`config.mk`:
```
export PLATFORM = asap7
export DESIGN_NAME = ywrite_back
export DESIGN_NICKNAME = d
export VERILOG_FILES = /design/src/rtl/ywrite_back_pkg.sv /design/src/rtl/ywrite_back_merge.sv /design/src/rtl/ywrite_back.sv
export SDC_FILE = /design/constraint.sdc
export NUM_CORES = 1
export LEC_CHECK = 0
export ABC_AREA = 1
export BUFFER_PORTS_ARGS = -buffer_cell BUFx2_ASAP7_75t_R
export CORE_MARGIN = 1
export CORE_UTILIZATION = 47
export CORNER = TC
export DETAILED_ROUTE_END_ITERATION = 7
export GPL_ROUTABILITY_DRIVEN = 0
export HOLD_SLACK_MARGIN = 10.0
export PLACE_DENSITY = 0.69
export SLEW_MARGIN = 10
export SYNTH_ARGS = -nofsm -noshare
export SYNTH_HDL_FRONTEND = slang
export SYNTH_HIERARCHICAL = 1
export SYNTH_MINIMUM_KEEP_SIZE = 0
export SYNTH_SLANG_ARGS = --single-unit
export TNS_END_PERCENT = 50
```
`constraint.sdc`:
```
# times in ps, capacitances in fF
create_clock -name clock -period 745 [get_ports clock]
set_input_delay 0 -clock clock [delete_from_list [all_inputs] [get_ports clock]]
set_output_delay 0 -clock clock [all_outputs]
set_load 5 [all_outputs]
```
`src/rtl/ywrite_back_pkg.sv`:
```
// ypkg: shared widths, slot field layout and FSM encoding for the Y write-back engine
package ypkg;
  localparam int ADDR_W = 11;
  localparam int SLOT_W = 64;
  localparam int NSLOT = 4;
  localparam int ROW_W = SLOT_W * NSLOT;
  localparam int COL_HI = 63;
  localparam int REAL_HI = 47;
  localparam int IMG_HI = 23;
  localparam logic [2:0] ST_IDLE = 3'd0;
  localparam logic [2:0] ST_RD = 3'd1;
  localparam logic [2:0] ST_CAP = 3'd2;
  localparam logic [2:0] ST_HOLD = 3'd3;
  localparam logic [2:0] ST_WR = 3'd4;
  typedef enum logic [2:0] {
    IDLE = ST_IDLE,
    RD = ST_RD,
    CAP = ST_CAP,
    HOLD = ST_HOLD,
    WR = ST_WR
  } state_t;
endpackage

```
`src/rtl/ywrite_back_merge.sv`:
```
// ySlotMerge: replaces every one-hot selected slot of a row with {col, val}
module ySlotMerge
  import ypkg::*;
(
  input  logic [ROW_W-1:0]         row,
  input  logic [NSLOT-1:0]         one_hot,
  input  logic [COL_HI-REAL_HI-1:0] col,
  input  logic [REAL_HI:0]         val,
  output logic [ROW_W-1:0]         merged
);
  for (genvar k = 0; k < NSLOT; k++) begin : g_slot
    assign merged[k*SLOT_W +: SLOT_W] = one_hot[k] ? {col, val} : row[k*SLOT_W +: SLOT_W];
  end
endmodule

```
`src/rtl/ywrite_back.sv`:
```
// ywrite_back: read-modify-write of Y SRAM rows, coalescing consecutive same-row updates
module ywrite_back
  import ypkg::*;
(
  input  logic              clock,
  input  logic              reset,
  input  logic              wb_valid,
  output logic              wb_ready,
  input  logic [ADDR_W-1:0] wb_addr,
  input  logic [NSLOT-1:0]  wb_oneHot,
  input  logic [15:0]       wb_col,
  input  logic [47:0]       wb_val,
  input  logic              wb_last,
  output logic              ySRAM_rdEn,
  output logic [ADDR_W-1:0] ySRAM_rdAddr,
  input  logic [ROW_W-1:0]  ySRAM_rowRead,
  output logic              ySRAM_wrEn,
  output logic [ADDR_W-1:0] ySRAM_wrAddr,
  output logic [ROW_W-1:0]  ySRAM_rowWrite,
  output logic              wbDoneFlag,
  output logic [11:0]       rowsWritten
);
  state_t state, next;
  logic [ADDR_W-1:0] cur_addr;
  logic [NSLOT-1:0] pend_hot;
  logic [15:0] pend_col;
  logic [47:0] pend_val;
  logic last_seen, accept, cap;
  logic [ROW_W-1:0] row_buf, merged;
  always_comb begin
    wb_ready = !reset & (state == IDLE | (state == HOLD & wb_addr == cur_addr & !last_seen));
    accept = wb_valid & wb_ready;
    cap = state == CAP;
    next = state == IDLE ? (accept ? RD : IDLE) :
           state == RD   ? CAP :
           state == CAP  ? HOLD :
           state == HOLD ? (accept ? HOLD : WR) : IDLE;
  end
  // CAP merges the latched update into the fresh read; HOLD merges live updates into row_buf
  ySlotMerge u_merge (
    .row(cap ? ySRAM_rowRead : row_buf),
    .one_hot(cap ? pend_hot : wb_oneHot),
    .col(cap ? pend_col : wb_col),
    .val(cap ? pend_val : wb_val),
    .merged(merged)
  );
  always_ff @(posedge clock) begin
    if (reset) begin
      state <= IDLE;
      cur_addr <= '0;
      pend_hot <= '0;
      pend_col <= '0;
      pend_val <= '0;
      last_seen <= 1'b0;
      row_buf <= '0;
      ySRAM_rdEn <= 1'b0;
      ySRAM_rdAddr <= '0;
      ySRAM_wrEn <= 1'b0;
      ySRAM_wrAddr <= '0;
      ySRAM_rowWrite <= '0;
      wbDoneFlag <= 1'b0;
      rowsWritten <= '0;
    end else begin
      state <= next;
      ySRAM_rdEn <= next == RD;
      ySRAM_wrEn <= next == WR;
      wbDoneFlag <= state == WR & last_seen;
      last_seen <= state == WR ? 1'b0 : accept ? (state == HOLD & last_seen) | wb_last : last_seen;
      row_buf <= (cap | (state == HOLD & accept)) ? merged : row_buf;
      if (state == IDLE & accept) begin
        cur_addr <= wb_addr;
        pend_hot <= wb_oneHot;
        pend_col <= wb_col;
        pend_val <= wb_val;
        ySRAM_rdAddr <= wb_addr;
      end
      if (next == WR) begin
        ySRAM_wrAddr <= cur_addr;
        ySRAM_rowWrite <= row_buf;
        rowsWritten <= rowsWritten + 12'd1;
      end
    end
  end
endmodule

```
# ---- Word-level counts from Yosys, hierarchy flattened
# Cells that the tools add are included.
# W data, S select, Z words.
dict set report totals {
  ff_bits 621
  latch_bits 0
  mem_bits_rw 0
  mem_bits_ro 0
  in_bits 339
  output_inout_bits 294
  elab_cells 61
  mem_count 0
}
dict set report op_classes {
  add_sub_neg 1
  mul 0
  div 0
  order_cmp 0
  n_eq_ne 7
  shift 0
  n_mux 14
  bitwise 11
  reduce_logical 12
}
# op count
set op_table {}
lappend op_table {{$mux W256} 1}
lappend op_table {{$mux W64} 4}
lappend op_table {{$mux W48} 1}
lappend op_table {{$mux W16} 1}
lappend op_table {{$mux W3} 5}
lappend op_table {{$add A12 B1 Y12 const B} 1}
lappend op_table {{$eq A11 B11 Y1} 1}
lappend op_table {{$and A1 B1 Y1} 8}
lappend op_table {{$reduce_and A2 Y1} 4}
lappend op_table {{$reduce_bool A2 Y1} 4}
lappend op_table {{$eq A3 B1 Y1 const B} 2}
lappend op_table {{$eq A3 B2 Y1 const B} 2}
lappend op_table {{$eq A3 B3 Y1 const B} 2}
lappend op_table {{$mux W4} 1}
lappend op_table {{$logic_not A3 Y1} 1}
lappend op_table {{$or A1 B1 Y1} 3}
lappend op_table {{$logic_not A1 Y1} 2}
lappend op_table {{$reduce_or A2 Y1} 1}
lappend op_table {{$mux W1} 1}

# ---- Longest topological paths before layout
dict set report depth {
  depth_word 12
  mapped_depth 14
  depth_no_buf 10
}

# ---- Modules after synthesis
# The synthesis kept the hierarchy.
# module instances cells_per_inst area_each_um2
set modules_own_cells {}
lappend modules_own_cells {ywrite_back 1 3992 469.272}
lappend modules_own_cells {ySlotMerge 1 824 98.298}

# ---- Worst setup path before layout
# Ideal clock, no wire load.
dict set report synth_path {
  path_type {register -> register}
  startpoint {register state[1]}
  endpoint {register row_buf[175]}
  setup_ps 20.6
  arrival_ps 394.2
  t_required_ps 724.4
  slack_ps 330.2
  stages_incl_launch_ff 15
  synth_period_minus_slack_ps 414.8
  cell_sequence {DFFHQNx1 -> INVx1 -> AND3x1 -> BUFx2 -> INVx1 -> BUFx2 -> BUFx2 -> NOR2x1 -> AO21x1 -> BUFx12f -> BUFx12f -> NAND2x1 -> NAND2x2 -> NOR2x1 -> NOR2x1}
}
dict set report synth_via {
  word_cells_on_any_way 15
}
# element line
set synth_lines {}
lappend synth_lines {{start, declared} ywrite_back.sv:23} ;# state_t state, next;
lappend synth_lines {{start signal, assigned} ywrite_back.sv:64} ;# state <= next;
lappend synth_lines {{$eq A3 B2 Y1 *} ywrite_back.sv:33} ;# cap = state == CAP;
lappend synth_lines {{$mux W48 / $mux W4 (equally long branches)} {ywrite_back.sv:44, ywrite_back.sv:42}}
lappend synth_lines {{$mux W64 *} ywrite_back_merge.sv:12} ;# assign merged[k*SLOT_W +: SLOT_W] = one_hot[k] ? {col, val} : row[k*SLOT_W +: SLOT_W];
lappend synth_lines {{via merged[175]} ywrite_back.sv:29} ;# logic [ROW_W-1:0] row_buf, merged;
lappend synth_lines {{end signal, assigned} ywrite_back.sv:69} ;# row_buf <= (cap | (state == HOLD & accept)) ? merged : row_buf;
lappend synth_lines {{end, declared} ywrite_back.sv:29}
# Mark *: on every way through the listed nets, which the timed path passes. The rest lies on a longest branch.
# A chain may end at the register's enable or synchronous reset.

# ---- Worst setup path after layout
dict set report layout_path {
  startpoint {register state[1]}
  endpoint {register row_buf[114]}
}
dict set report layout_via {
  word_cells_on_any_way 15
}
# element line
set layout_lines {}
lappend layout_lines {{$eq A3 B2 Y1 *} ywrite_back.sv:33}
lappend layout_lines {{$mux W16 / $mux W4 (equally long branches)} {ywrite_back.sv:43, ywrite_back.sv:42}}
lappend layout_lines {{$mux W64 *} ywrite_back_merge.sv:12}
lappend layout_lines {{via merged[114]} ywrite_back.sv:29}
# Marks and branches as above.

==> out/metrics.json <==
{
  "run_status": {"value": "complete, but fails checks"},
  "failed_checks": {"value": "slew limit"},
  "timing.critical_path.arrival": {"value": 741, "unit": "ps"},
  "drt_first_pass_iters": {"value": 4},
  "timing.reg2reg.setup_slack": {"value": 90, "unit": "ps"},
  "power_leakage": {"value": 695, "unit": "nW"},
  "placementRows": {"value": 128},
  "detail_route.iter0.violations": {"value": 928},
  "critical_path.startpoint_type": {"value": "register"},
  "die_area": {"value": 0.00135, "unit": "mm²"},
  "tritoncts": {"value": "built"},
  "clock_skews": {"value": 11.1, "unit": "ps"},
  "synth-warning-count": {"value": 33},
  "max_clock_freq": {"value": 1530, "unit": "MHz"},
  "final_setup_violating_endpoints": {"value": 0},
  "drv_slew": {"value": 92},
  "grt_first_pass_wirelength": {"value": 24.8, "unit": "mm"},
  "critical_path.reg2reg.endpoint": {"value": "row_buf[114]"},
  "routed_wire_length_per_instance": {"value": 2.54, "unit": "µm"},
  "timing.setup.critical_path_class": {"value": "register to register"},
  "cts.root.buffer_cell": {"value": "BUFx8"},
  "cellPowerDensity": {"value": 4460, "unit": "mW/mm²"},
  "synth_top_cell_area_share": {"value": 0.319},
  "syn2layout_area_growth": {"value": 26.0, "unit": "%"},
  "tightestPinTransition": {"value": 408, "unit": "ps"},
  "number_of_instances_on_the_worst_hold_path": {"value": 9},
  "yosys.cell_count.top_type": {"value": "NOR2x1"},
  "fin_tns_setup": {"value": 0, "unit": "ps"},
  "finalCriticalPeriod": {"value": 655, "unit": "ps"},
  "hold_path_end": {"value": "row_buf[248]"},
  "dr_wl_m3": {"value": 8.39, "unit": "mm"},
  "m2Wirelength": {"value": 6.46, "unit": "mm"},
  "critPathBufInv": {"value": 6},
  "netlist.top_cell.by_area": {"value": "DFFHQNx1"},
  "cts_num_sinks": {"value": 620},
  "synthCells": {"value": 4816},
  "port_buffers": {"value": 632},
  "cts.path.max_buffers": {"value": 3},
  "max_slew_margin": {"value": -0.275},
  "fp.dieH": {"value": 36.8, "unit": "µm"},
  "cp_slowest_cell": {"value": "BUFx10"},
  "insertedDiodeCount": {"value": 0},
  "netlist_area": {"value": 568, "unit": "µm²"},
  "first_global_vias": {"value": 41743},
  "grt_util_all_layers": {"value": 0.149},
  "nets": {"value": 6904},
  "post_synthesis_sequential_area_ratio": {"value": 0.319},
  "grt-ovfl-total": {"value": 0},
  "netlist_top_cells_count": {"value": "854 x NOR2x1, 790 x NAND2x1, 620 x DFFHQNx1, 560 x INVx1, 445 x AO21x1"},
  "maxCapViolCount": {"value": 0},
  "io_pins": {"value": 633},
  "placeableCoreArea": {"value": 0.00120, "unit": "mm²"},
  "timing.final.crit_share": {"value": 0.879},
  "die_x": {"value": 36.8, "unit": "µm"},
  "total_length_of_routed_wires": {"value": 17.5, "unit": "mm"},
  "clk_latency": {"value": 102, "unit": "ps"},
  "synth.lib_cells_used.distinct": {"value": 32},
  "critical_path.cell_chain": {"value": "INVx1, AND3x2, BUFx6f, BUFx10, NOR2x1, AO21x1, BUFx2, NAND2x1, BUFx2, NAND2x2, INVx1, OAI21x1"},
  "start_util": {"value": 0.473},
  "required_time_of_the_worst_setup_path": {"value": 832, "unit": "ps"},
  "timing.critical_path.slowest_cell_delay": {"value": 99, "unit": "ps"},
  "antenna_left": {"value": 0},
  "timing.critical_path.to_type": {"value": "register"},
  "flop_and_latch_count_out_of_synthesis": {"value": 620},
  "hp-class": {"value": "input port to register"},
  "hold-worst-slack": {"value": 16.3, "unit": "ps"},
  "timing.rr.start": {"value": "state[1]"},
  "via_per_inst": {"value": 6.87},
  "synth_top_flop_cell": {"value": "DFFHQNx1"},
  "synthesis.area_per_instance": {"value": 0.118, "unit": "µm²"},
  "critPathTopFamily": {"value": "buffers and inverters"},
  "synthesized_net_count": {"value": 5155},
  "setup_repair_after_global_routing_missed_its_margin": {"value": "no"},
  "m4_length": {"value": 2.20, "unit": "mm"},
  "grt_start_max_net_pins": {"value": 133},
  "clock_transition_time_at_the_flip_flop_clock_pins_of_the_worst_setup_and_hold_paths": {"value": 18, "unit": "ps"},
  "dp.final_hpwl": {"value": 11.4, "unit": "mm"},
  "post_cts_setup_repair_bufs": {"value": 0},
  "hold_violations": {"value": 0},
  "cts_htree_levels": {"value": 2},
  "cts_buffers": {"value": 38},
  "dr_total_vias": {"value": 47495},
  "ys_async_sr_fraction": {"value": 0},
  "max-vdd-ir-drop": {"value": 2.13, "unit": "mV"},
  "ys_top_cells_by_area": {"value": "DFFHQNx1 32%, NOR2x1 13%, NAND2x1 12%, NAND2x2 8.8%, OAI21x1 8.6%"},
  "detail_route.drc_violations": {"value": 0},
  "layout-drive-gt1-share": {"value": 0.396},
  "worst_r2r_path_depth": {"value": 12},
  "path_max_fanout": {"value": 132},
  "layout.filler_cells": {"value": 6090},
  "holdCritStartpoint": {"value": "ySRAM_rowRead[248]"}
}
sequential cells by signal, indices dropped and copies added (netlist names):
name and cells:
ySRAM_wrEn 1, ySRAM_rdAddr 11, pend_val 48, rowsWritten 12, ySRAM_rowWrite 256, state 2, ySRAM_wrAddr 11, pend_hot 4
wbDoneFlag 1, pend_col 16, ySRAM_rdEn 1, last_seen 1, row_buf 256
placed cells by master, fill, tap and decap left out, types with 7 or more instances in the layout:
cell type,count
OA21x2,23
INVx1,557
BUFx16f,36
BUFx8,7
AOI21x1,124
XOR2x2,16
BUFx2,2004
BUFx10,13
DFFHQNx1,620
OAI21x1,420
NOR2x1,854
NAND2x1,790
BUFx3,35
AND3x1,165
INVx3,9
OA211x2,68
AO21x1,441
BUFx24,8
NAND2x2,342
BUFx6f,17
repair_timing:
action | in CTS | in global routing
endpoints found under the setup margin | 0 | 0
hold buffers | 1111 | 260
endpoints found under the hold margin | 395 | 111
routing by layer:
metal	GRT usage	vias up	part of all wire
M7	0	-	0
M6	0	0	0
M5	0.0278	2	0.029
M4	0.0545	460	0.13
M3	0.294	3436	0.48
M2	0.350	25217	0.37
M1	-	18380	-
report_power, final:
part           internal, mW  switching (mW)
sequential             1.11          0.0532
clock                 0.448           0.388
combinational         0.475           0.713
total                  2.03            1.15
cells by family (layout without fill, tap and decap cells):
| family | after synthesis | in the layout | share of synthesized area |
|---|---|---|---|
| AO/OA/AOI/OAI | 1083 | 1083 | 0.199 |
| flip-flops | 620 | 620 | 0.319 |
| AND/OR/NAND/NOR | 2166 | 2166 | 0.371 |
| buffers and inverters | 925 | 2704 | 0.105 |
| XOR/XNOR | 22 | 22 | 0.00622 |
final cells by class:
| cell class | instances | area (µm²) | share of cell area |
|---|---|---|---|
| multi-input cells | 3271 | 327 | 0.458 |
| flip-flops and latches | 620 | 181 | 0.253 |
| repair buffers | 2068 | 156 | 0.218 |
| inverters | 566 | 25.1 | 0.0352 |
| clock buffers | 58 | 15.7 | 0.0219 |
| well taps | 321 | 9.36 | 0.0131 |
| clock inverters | 12 | 1.22 | 0.00171 |
worst max-delay path by stage:
stage	from	end	slack, ps	cells after the start
after floorplan	state[1]	row_buf[175]	330	14
after global placement	state[1]	row_buf[7]	211	9
after detailed placement	state[1]	row_buf[27]	203	10
after CTS	state[1]	row_buf[7]	195	11
after global routing	state[1]	row_buf[114]	150	12
final	state[1]	row_buf[114]	90	12
through the flow:
| stage | setup slack (ps) | utilization | area (µm²) | std cells | total power [mW] |
|---|---|---|---|---|---|
| floorplan | 330 | - | 568 | 4816 | 2.06 |
| global placement | 211 | 0.497 | 596 | 5470 | 2.17 |
| detailed placement | 203 | 0.497 | 596 | 5471 | 2.18 |
| CTS | 195 | 0.579 | 694 | 6652 | 3.14 |
| global route | 150 | 0.596 | 715 | 6916 | 3.26 |
| finish | 90.5 | 0.596 | 715 | 6916 | 3.19 |
worst min-delay path, cell delays in order:
cell,delay [ps]
BUFx2,15
BUFx2,19
BUFx2,20
AO21x1,20
BUFx2,19
NAND2x2,11
NAND2x2,7
INVx1,9
OAI21x1,9
(Power assumes the default switching activity.)
